==> src/rtl/segment_read_agu.sv <==
// Segment-relative read address unit: latches segment:offset, forms the
// 20-bit physical address and runs one T1..T4 memory read bus cycle.
module segment_read_agu #(
    parameter int WAIT_MAX = 15
) (
    input  logic        clk,
    input  logic        rst,
    input  logic        req_valid,
    output logic        req_ready,
    input  logic [1:0]  req_seg,
    input  logic [15:0] req_off,
    input  logic [15:0] cs_in,
    input  logic [15:0] ds_in,
    input  logic [15:0] ss_in,
    input  logic [15:0] es_in,
    output logic [19:0] bus_addr,
    output logic        bus_ale,
    output logic        bus_rd_n,
    input  logic        bus_ready,
    input  logic [15:0] bus_data,
    output logic        rsp_valid,
    output logic [15:0] rsp_data,
    output logic [19:0] rsp_addr,
    output logic        rsp_err
);

    localparam int CW = $clog2(WAIT_MAX + 1);

    typedef enum logic [2:0] {
        IDLE,
        T1,
        T2,
        T3,
        T4
    } state_t;

    state_t          state;
    state_t          state_nx;
    logic [CW-1:0]   cnt;
    logic [15:0]     seg_sel;
    logic [19:0]     phys;
    logic            accept;
    logic            last_wait;

    always_comb begin
        seg_sel = cs_in;
        unique case (req_seg)
            2'b00:   seg_sel = cs_in;
            2'b01:   seg_sel = ds_in;
            2'b10:   seg_sel = ss_in;
            default: seg_sel = es_in;
        endcase
    end

    // Carry out of bit 19 falls off the 20-bit sum.
    assign phys      = {seg_sel, 4'h0} + {4'h0, req_off};
    assign accept    = req_valid && (state == IDLE);
    assign last_wait = (cnt == CW'(WAIT_MAX - 1));

    always_ff @(posedge clk) begin
        if (!rst) begin
            state <= IDLE;
        end else begin
            state <= state_nx;
        end
    end

    always_comb begin
        state_nx  = state;
        req_ready = 1'b0;
        bus_ale   = 1'b0;
        bus_rd_n  = 1'b1;
        rsp_valid = 1'b0;
        unique case (state)
            IDLE: begin
                req_ready = 1'b1;
                if (req_valid) state_nx = T1;
            end
            T1: begin
                bus_ale  = 1'b1;
                state_nx = T2;
            end
            T2: begin
                bus_rd_n = 1'b0;
                state_nx = T3;
            end
            T3: begin
                bus_rd_n = 1'b0;
                if (bus_ready || last_wait) state_nx = T4;
            end
            T4: begin
                rsp_valid = 1'b1;
                state_nx  = IDLE;
            end
            default: state_nx = IDLE;
        endcase
    end

    // bus_addr doubles as the latched physical address of the cycle.
    always_ff @(posedge clk) begin
        if (!rst) begin
            bus_addr <= '0;
            rsp_data <= '0;
            rsp_addr <= '0;
            rsp_err  <= 1'b0;
            cnt      <= '0;
        end else begin
            if (accept) bus_addr <= phys;
            if (state == T3) begin
                if (bus_ready) begin
                    rsp_data <= bus_data;
                    rsp_addr <= bus_addr;
                    rsp_err  <= 1'b0;
                    cnt      <= '0;
                end else if (last_wait) begin
                    rsp_data <= '0;
                    rsp_addr <= bus_addr;
                    rsp_err  <= 1'b1;
                    cnt      <= '0;
                end else begin
                    cnt <= cnt + 1'b1;
                end
            end else if (state == T4) begin
                cnt <= '0;
            end
        end
    end

endmodule

==> config.mk <==
export PLATFORM = asap7
export DESIGN_NAME = segment_read_agu
export DESIGN_NICKNAME = d
export VERILOG_FILES = /design/src/rtl/segment_read_agu.sv
export SDC_FILE = /design/constraint.sdc
export NUM_CORES = 1
export LEC_CHECK = 0
export BUFFER_PORTS_ARGS = -buffer_cell BUFx2_ASAP7_75t_R
export CAP_MARGIN = 0
export CORE_MARGIN = 1.5
export CORE_UTILIZATION = 35
export CORNER = TC
export DETAILED_ROUTE_END_ITERATION = 8
export SYNTH_ARGS = -nofsm -noshare
export SYNTH_HDL_FRONTEND = slang
export SYNTH_SLANG_ARGS = --single-unit
export TNS_END_PERCENT = 100
==> constraint.sdc <==
# times in ps, capacitances in fF
create_clock -name clk -period 1330 [get_ports clk]
set_input_delay 332.5 -clock clk [delete_from_list [all_inputs] [get_ports clk]]
set_output_delay 332.5 -clock clk [all_outputs]
set_load 0.5 [all_outputs]
* Yosys cells after proc, flatten, opt, wreduce, memory -nomap -nowiden
Index checks and enable logic that the tools add are counted.
W data, S select, Z words.
** Word-level totals
- Bits in registers :: 64
- Logic and storage cells :: 44
** Operators by class
- $add $sub $neg :: 2
- Equal/unequal tests :: 9
- Muxes and demuxes :: 18
- Reduce and logical (&&, ||, !) cells :: 9
** Operators by type and width (count)
- $pmux W16 S3 :: 1
- $mux W20 :: 2
- $mux W16 :: 2
- $add A20 B16 Y20 :: 1
- $mux W4 :: 4
- $pmux W3 S4 :: 1
- $eq A3 B2 Y1 const B :: 2
- $mux W1 :: 6
- $mux W3 :: 2
- $add A4 B1 Y4 const B :: 1
- $eq A4 B4 Y1 const B :: 1
- $ne A2 B2 Y1 const B :: 2
- $reduce_and A2 Y1 :: 2
- $reduce_bool A2 Y1 :: 2
- $eq A3 B1 Y1 const B :: 1
- $eq A3 B3 Y1 const B :: 1
- $logic_not A3 Y1 :: 1
- $eq A2 B1 Y1 const B :: 1
- $eq A2 B2 Y1 const B :: 1
- $logic_not A2 Y1 :: 1
- $reduce_or A2 Y1 :: 1
- $logic_and A1 B1 Y1 :: 1
- $logic_or A1 B1 Y1 :: 1

* Logic depth before layout (Yosys ltp)
Gate-level depths: netlist (run 1).
- Depth in word-level cells :: 4
- Depth in mapped cells :: 15

* Worst setup path before layout (run 1)
Ideal clock, no wire load.
- Path type :: in2reg
- From :: input port req_seg[0]
- To :: register bus_addr[18]
- Arrival time :: 682.5 ps
- Required time :: 1309.4 ps
- Setup slack :: 626.9 ps
- Stages :: 15
- Cells stage by stage :: BUFx6f -> INVx3 -> BUFx6f -> AO211x2 -> NAND2x1 -> OR2x2 -> FAx1 -> INVx1 -> OA31x2 -> OA31x2 -> OA31x2 -> OA211x2 -> OA21x2 -> OR4x1 -> AND4x1
** Between the ends
- Longest elaborated chain between the ends :: 3
- Elaborated cells on any way between the ends :: 5
- Those cells by class :: add/sub (1); eq/ne (2); mux (1); reduce/logical (1)
** RTL lines
- start, declared :: RTL line 10 : input logic [1:0] req_seg,
- $eq A2 B2 Y1 (tied with other cells) :: RTL line 47 : unique case (req_seg)
- $pmux W16 S3 (*) :: RTL line 47
- $add A20 B16 Y20 (*) :: RTL line 56 : assign phys = {seg_sel, 4'h0} + {4'h0, req_off};
- end signal, assigned :: RTL line 108 : if (accept) bus_addr <= phys;
- end, declared :: RTL line 16 : output logic [19:0] bus_addr,
Every way passes the cells marked *; elsewhere a longest branch is shown, timed or not.
A chain may end at the register's enable or synchronous reset.

* Final worst setup path (run 1)
- From :: input port req_seg[1]
- To :: register bus_addr[18]
Same word-level chain as after synthesis.

==> qor.csv, run 1 <==
stage,metric,value,unit
critical_path,crit_cells,14,
synth,yosysWarnings,1,
timing,worstMarginPinSlew,271,ps
synth,synth_area_per_cell,0.119,µm²
grt,grt_max_degree,67,
pwr,ir_drop,0.000496,V
cts,cts_made_buffers,9,
cts,clk_path_buf_depth,2,
final_layout,final_layout_size_suffix_gt1_share,51.0,%
synth,synth_cell_types,41,
synth,syn_inst,529,
pwr,powerDensity,2110,mW/mm²
floorplan,die_x,16.4,µm
grt,overflow,0,
critical_path,crit_buf_inv,3,
critical_path,cpMostUsedCell,OA31x2,
final_layout,area_delta_synth_final,21.9,%
final_layout,seq_area,18.7,µm²
critical_path,crit_required,1377,ps
timing,period_needed,770,ps
synth,synth_top_area_cell,DFFHQNx1,
critical_path,worstPathMaxFanout,57,
floorplan,rows,49,
floorplan,die_h,16.4,µm
grt,grt_pass1_wl,2.33,mm
placement,dp_hpwl,1.21,mm
timing,finalHoldViolCount,0,
final_layout,fillers,943,
critical_path,startpoint_type,primary input,
synth,synth_top_area_share,29.7,%
detailed_routing,vias,5015,
synth,synth_fp_nets,632,
final_layout,multiInputGateArea,36.4,µm²
timing,skew,3.34,ps
final_layout,fin_nets,774,
critical_path,cp-end-kind,flop,
cts,postCtsSetupBuffers,0,
timing,maxSlewHeadroom,15.4,%
placement,place_ws,493,ps
timing,post-route-period-util,57.9,%
synth,seq_area_frac_synth,29.7,%
outcome,outcome,"finished, final reports clean",
timing,fmax,1300,MHz
timing,setup_viol,0,
floorplan,dieArea,269,µm²
grt,grt_pass1_vias,4785,
timing,finalWorstSetupSlack,560,ps
detailed_routing,firstDrtPassIters,4,
critical_path,criticalPathCategory,primary input to flop,
floorplan,ios,163,
synth,synthTopCellsByArea,"DFFHQNx1 30%, OA211x2 12%, INVx1 7.4%",
critical_path,arrival,817,ps
critical_path,slowest_stage,BUFx2,
detailed_routing,drtIter0Drc,88,
detailed_routing,ant_nets,0,
timing,rsz0062_at_grt,no,
flow_run,maxCapViolations,0,
pwr,power.static_leakage,0.0671,µW
timing,fin_tns_setup,0,ps
critical_path,rr_worst_depth,5,
synth,ys_ff_latch,64,
floorplan,initial_core_util,35.6,%
critical_path,crit_chain,"BUFx2, INVx5, AO211x2, NAND2x1, OR2x2, FAx1, INVx1, OA31x2, OA31x2, OA31x2, OA211x2, OA21x2, OR4x1, AND4x1",
detailed_routing,via_per_inst,6.48,
cts,clk_pin_slew_worst_paths,21,ps
cts,clk_latency,60,ps
grt,grt_usage,6.64,%
detailed_routing,drc,0,
synth,syn_area,62.9,µm²
critical_path,slowest_delay,100,ps
placement,place.gp.congestion,0.520,
cts,cts_tree,built,
final_layout,antennaDiodeCount,0,
cts,hold_buffers,0,
detailed_routing,drt_wl_total,1.51,mm
hold_path,whs_path_depth,1,
floorplan,coreArea,176,µm²
timing,drv_slew,0,
hold_path,hold_path_class,flop to flop,
detailed_routing,wl_per_cell,1.95,µm
cts,cts_resized,0,
cts,clock-sinks,64,
cts,htreeDepth,3,
placement,io_buffers,162,
critical_path,cp_top_family,compound AO/OA/AOI/OAI gates,
cts,ctsRootBufferMaster,BUFx4,
[Yosys cell counts]
master,count
NOR3x1,1
NAND2x1,36
AO31x2,2
XNOR2x2,12
FAx1,1
AND5x1,2
AND2x4,2
OAI22x1,1
BUFx6f,3
XNOR2x1,4
OR3x1,16
AND4x1,5
AO221x1,2
OA211x2,62
INVx1,107
OA31x2,6
OA33x2,1
BUFx3,2
AO32x1,17
AOI221x1,2
AO21x1,36
OAI21x1,7
DFFHQNx1,64
OR4x1,6
INVx5,1
AO22x1,1
INVx3,1
AND2x2,24
OA221x2,1
NOR2x1,10
OR2x2,23
OA21x2,13
AND3x1,9
XOR2x2,7
MAJx2,6
AOI22x1,2
BUFx12f,2
AO211x2,4
AOI211x1,2
AND5x2,1
BUFx2,25
[path summary, 6_finish.rpt]
check | start | endpoint | slack, ps
worst max-delay path | req_seg[1] | bus_addr[18] | 560
worst min-delay path | rsp_err | rsp_err | 59
worst max register to register | cnt[1] | rsp_data[11] | 906
worst min register to register | rsp_err | rsp_err | 59
[placed cells by master, fill, tap and decap left out, drive strengths merged, types with 7 or more instances in the layout]
cell type / instances
BUF: 179
INV: 109
DFFHQN: 64
OA211: 62
NAND2: 36
AO21: 36
AND2: 26
OR2: 23
AO32: 17
OR3: 16
XNOR2: 16
OA21: 13
NOR2: 10
AND3: 9
OAI21: 7
XOR2: 7
[sequential cells by signal (all words and copies together) (netlist names)]
register,cells
bus_addr,20
cnt,4
rsp_addr,20
rsp_data,16
rsp_err,1
state,3
[cell families after synthesis]
logic type,synth area share (%)
AO/OA/AOI/OAI,30.6
XOR/XNOR,5.96
adder cells (fa/ha/maj),1.58
buffers and inverters,12.4
flip-flops,29.7
AND/OR/NAND/NOR,19.8
[layout make-up]
class	instances	area share, %
Timing Repair Buffer	163	15.5
Multi-Input combinational cell	324	47.5
Inverter	109	6.33
Tap cell	98	3.73
Sequential cell	64	24.3
Clock buffer	16	2.61
[routing by layer]
metal,wire [µm],track usage (%)
M6,0,0
M4,160,2.68
M2,592,14.4
M3,649,12.3
M5,104,3.15
M7,0,0
[report_power, final]
part	internal (µW)	switching, µW	leakage, µW
Combinational	27.3	23.6	0.0503
Clock	27.5	19.9	0.00258
Sequential	61.8	1.22	0.0142
[stage by stage]
stage	cell area (µm²)	util, %	hold WS [ps]	total power, µW	std cells
finish	76.6	43.4	58.9	161	774
global route	76.6	43.4	62.6	167	774
CTS	76.6	43.4	58.9	163	774
detailed placement	74.6	42.3	58.9	117	758
global placement	74.6	42.3	58.6	116	758
floorplan	62.9	-	54.9	105	529
Note: power is estimated with default switching activity, not from simulation.
==> inputs of run 2 (changes only) <==
==> constraint.sdc (replaced) <==
# times in ps, capacitances in fF
create_clock -name clk -period 660 [get_ports clk]
set_input_delay 165 -clock clk [delete_from_list [all_inputs] [get_ports clk]]
set_output_delay 165 -clock clk [all_outputs]
set_load 0.5 [all_outputs]
==> qor.csv, run 2 (synthesis results as in run 1) <==
stage,metric,value,unit
outcome,outcome,"finished, final reports clean",
timing,finalHoldViolCount,0,
placement,io_buffers,162,
cts,postCtsSetupBuffers,0,
grt,grt_pass1_wl,2.33,mm
floorplan,ios,163,
timing,maxSlewHeadroom,19.5,%
detailed_routing,vias,5040,
final_layout,mostFrequentLayoutCells,"163 x BUFx2, 107 x INVx1, 64 x DFFHQNx1",
timing,skew,3.21,ps
detailed_routing,via_per_inst,6.49,
cts,htreeDepth,3,
cts,hold_buffers,0,
detailed_routing,wl_per_cell,1.96,µm
cts,clk_path_buf_depth,2,
cts,clock-sinks,64,
detailed_routing,ant_nets,0,
cts,cts_resized,0,
detailed_routing,drt_wl_total,1.52,mm
timing,period_needed,519,ps
flow_run,maxCapViolations,0,
final_layout,layout_commonest_cell,BUFx2,
floorplan,coreArea,176,µm²
placement,placed_area,74.8,µm²
pwr,powerDensity,4500,mW/mm²
critical_path,criticalPathCategory,primary input to flop,
grt,grt_max_degree,67,
final_layout,area_delta_synth_final,23.1,%
critical_path,crit_required,707,ps
critical_path,arrival,567,ps
floorplan,die_h,16.4,µm
final_layout,antennaDiodeCount,0,
final_layout,final_layout_size_suffix_gt1_share,51.2,%
placement,dp_hpwl,1.22,mm
detailed_routing,firstDrtPassIters,3,
detailed_routing,drc,0,
grt,busiest_layer,M2,
timing,rsz0062_at_grt,no,
timing,fin_tns_setup,0,ps
timing,post-route-period-util,78.7,%
grt,grt_pass1_vias,4774,
pwr,power.static_leakage,0.0683,µW
cts,ctsRootBufferMaster,BUFx4,
critical_path,worstPathMaxFanout,19,
placement,place_ws,72.1,ps
timing,worstMarginPinSlew,257,ps
grt,use_m3,12.6,%
grt,grt_use_m4,2.78,%
grt,overflow,0,
timing,setup_viol,0,
timing,drv_slew,0,
cts,cts_made_buffers,9,
floorplan,dieArea,269,µm²
critical_path,startpoint_type,primary input,
hold_path,hold_path_class,flop to flop,
detailed_routing,wirelength_m2,588,µm
floorplan,initial_core_util,35.6,%
critical_path,cp-end-kind,flop,
grt,grt_usage,6.67,%
detailed_routing,drtIter0Drc,132,
pwr,ir_drop,0.00163,V
final_layout,fin_area,77.4,µm²
floorplan,rows,49,
timing,fmax,1930,MHz
cts,clk_pin_slew_worst_paths,21,ps
cts,clk_latency,62,ps
placement,place.gp.congestion,0.522,
final_layout,reg.largest.list,"bus_addr x20, rsp_addr x20, rsp_data x16",
floorplan,die_x,16.4,µm
detailed_routing,route.m4.wl,160,µm
final_layout,fin_nets,776,
grt,m2_usage,14.4,%
cts,cts_tree,built,
timing,finalWorstSetupSlack,141,ps
detailed_routing,wl_m3,669,µm
==> run 2: changes by cell type in the layout (fill, tap and decap cells not counted), sizes merged <==
cell	change
BUF	+1
INV	+1
==> run 2: layout make-up <==
| type | count | area [µm²] |
|---|---|---|
| Clock inverter | 1 | 0.0729 |
| Multi-Input combinational cell | 324 | 36.4 |
| Inverter | 109 | 4.86 |
| Clock buffer | 15 | 2.48 |
| Tap cell | 98 | 2.86 |
| Sequential cell | 64 | 18.7 |
| Fill cell | 903 | 99.1 |
| Timing Repair Buffer | 165 | 12.1 |
==> run 2: final timing paths <==
kind | cells after the start | slack, ps | startpoint | endpoint
worst max-delay path | 14 | 141 | req_seg[0] | bus_addr[18]
worst min-delay path | 1 | 58 | rsp_err | rsp_err
worst max register to register | 7 | 318 | state[1] | cnt[3]
worst min register to register | 1 | 58 | rsp_err | rsp_err
==> run 2: routing by layer <==
| layer | vias to the layer above | share of wire (%) |
|---|---|---|
| M7 | - | 0 |
| M2 | 2590 | 39 |
| M1 | 2080 | - |
| M5 | 2 | 6.6 |
| M3 | 276 | 44 |
| M6 | 0 | 0 |
| M4 | 92 | 11 |
==> run 2: per-stage QoR <==
step | hold WS (ps) | utilization, % | std cells | power [µW]
5_1_grt | 60.8 | 43.8 | 776 | 359
3_5_place_dp | 58.7 | 42.4 | 760 | 235
6_report | 58.2 | 43.8 | 776 | 348
4_1_cts | 58.7 | 43.8 | 776 | 350
2_1_floorplan | 54.9 | - | 529 | 212
3_3_place_gp | 58.2 | 42.4 | 760 | 235
==> run 2: report_power, final <==
part	internal, µW	switching (µW)
clock network	75.5	42.8
logic	55.1	47.7
registers	124	2.45
==> run 2: worst max-delay path, cell delays in order <==
cell	delay, ps
BUFx2	41
INVx3	32
AO211x2	35
NAND2x1	19
OR2x2	24
FAx1	21
INVx1	20
OA31x2	32
OA31x2	31
OA31x2	31
OA211x2	31
OA21x2	30
OR4x1	20
AND4x1	30
==> inputs of run 3 (changes only) <==
==> constraint.sdc (replaced) <==
# times in ps, capacitances in fF
create_clock -name clk -period 480 [get_ports clk]
set_input_delay 120 -clock clk [delete_from_list [all_inputs] [get_ports clk]]
set_output_delay 120 -clock clk [all_outputs]
set_load 0.5 [all_outputs]
==> qor.csv, run 3 (synthesis results as in run 1) <==
stage,metric,value,unit
floorplan,coreArea,176,µm²
grt,grt_usage,6.68,%
detailed_routing,ant_nets,0,
timing,finalHoldViolCount,0,
final_layout,antennaDiodeCount,0,
timing,drv_slew,0,
floorplan,initial_core_util,35.6,%
floorplan,ios,163,
cts,cts_resized,0,
detailed_routing,drc,0,
critical_path,worstPathMaxFanout,33,
final_layout,fin_area,80.7,µm²
final_layout,mostFrequentLayoutCells,"162 x BUFx2, 107 x INVx1, 64 x DFFHQNx1",
placement,dp_hpwl,1.25,mm
pwr,power_frac_comb,33.5,%
cts,cts_made_buffers,9,
detailed_routing,drtIter0Drc,66,
detailed_routing,firstDrtPassIters,4,
cts,cts_tree,built,
final_layout,fillers,972,
cts,ctsRootBufferMaster,BUFx4,
critical_path,crit_required,537,ps
pwr,p_int,338,µW
final_layout,area_delta_synth_final,28.3,%
timing,finalWorstSetupSlack,30.3,ps
floorplan,dieArea,269,µm²
critical_path,crit_chain,"BUFx2, BUFx3, BUFx3, NAND2x1, OA211x2, NOR2x1, XNOR2x2, OR2x2, OR2x2, OA21x2, OR4x1, AND4x1",
pwr,switching_share,27.2,%
critical_path,startpoint_type,primary input,
critical_path,cp-end-kind,flop,
cts,clock-sinks,64,
critical_path,slowest_stage,BUFx3,
placement,place_ws,-30.2,ps
flow_run,maxCapViolations,0,
final_layout,fin_nets,819,
placement,placed_area,78.7,µm²
grt,overflow,0,
final_layout,reg.largest.list,"bus_addr x20, rsp_addr x20, rsp_data x16",
pwr,powerDensity,5770,mW/mm²
grt,grt_max_degree,37,
timing,period_needed,450,ps
timing,maxSlewHeadroom,50.7,%
timing,hold_ws,57.8,ps
timing,setup_viol,0,
placement,io_buffers,162,
cts,hold_buffers,0,
detailed_routing,vias,5099,
timing,fin_tns_setup,0,ps
outcome,outcome,"finished, final reports clean",
timing,rsz0062_at_grt,no,
critical_path,criticalPathCategory,primary input to flop,
timing,post-route-period-util,93.7,%
cts,clk_path_buf_depth,2,
pwr,p_total,465,µW
pwr,power.static_leakage,0.0725,µW
detailed_routing,wl_per_cell,1.83,µm
final_layout,layout_commonest_cell,BUFx2,
floorplan,rows,49,
detailed_routing,via_per_inst,6.25,
hold_path,hold_path_class,flop to flop,
timing,worstMarginPinSlew,158,ps
pwr,ir_drop,0.00166,V
grt,grt_pass1_wl,2.37,mm
pwr,pwr-share-clk,29.0,%
cts,htreeDepth,3,
cts,postCtsSetupBuffers,0,
placement,place.gp.congestion,0.513,
cts,clk_latency,62,ps
pwr,switching_power,127,µW
detailed_routing,drt_wl_total,1.49,mm
pwr,pwr-share-seq,37.5,%
floorplan,die_x,16.4,µm
final_layout,final_layout_size_suffix_gt1_share,53.9,%
grt,grt_pass1_vias,4929,
cts,clk_pin_slew_worst_paths,21,ps
critical_path,slowest_delay,56,ps
timing,fmax,2220,MHz
timing,skew,4.15,ps
critical_path,arrival,506,ps
floorplan,die_h,16.4,µm
-- run 3: cell types whose count changed in the layout (fill, tap and decap cells not counted), sizes merged --
cell  change
BUF      +40
-- run 3: final cells by class --
cell class                      instances  area (µm²)  share of cell area, %
Tap cell                               98        2.86                   3.54
Clock buffer                           12        1.91                   2.37
Sequential cell                        64        18.7                   23.1
Inverter                              109        4.88                   6.06
Timing Repair Buffer                  208        15.9                   19.7
Clock inverter                          1      0.0729                 0.0904
Multi-Input combinational cell        324        36.4                   45.1
-- run 3: per-stage QoR --
| stage | std cells | utilization (%) |
|---|---|---|
| after CTS | 816 | 45.7 |
| after global routing | 816 | 45.7 |
| after detailed placement | 803 | 44.6 |
| final | 816 | 45.7 |
| after floorplan | 529 | - |
| after global placement | 803 | 44.6 |
-- run 3: metal layers --
metal	wire, µm	track usage [%]	part of all wire, %	up-vias
M1	-	-	-	2162
M2	588	14.7	39	2593
M3	666	12.5	45	252
M4	146	2.84	9.8	92
M5	93	2.73	6.2	0
M6	0	0	0	0
M7	0	0	0	-
-- run 3: worst max-delay path, delay by kind of cell --
family          cells  cell delay [ps]
compound gates      2               66
buf+inv             3              136
xor+xnor            1               41
simple gates        6              133
-- run 3: worst paths after layout --
path,cells after the start,end,from,slack [ps]
max,12,bus_addr[18],req_seg[1],30
min reg2reg,1,rsp_err,rsp_err,58
max reg2reg,6,cnt[3],state[1],138
min,1,rsp_err,rsp_err,58
-- run 3: power groups by stage --
stage                     Combinational (µW)  Sequential, µW  Clock, µW
after CTS                                157             174        137
final                                    156             174        135
after detailed placement                 157             181          0
after global placement                   156             181          0
after floorplan                          111             181          0
after global routing                     164             175        142
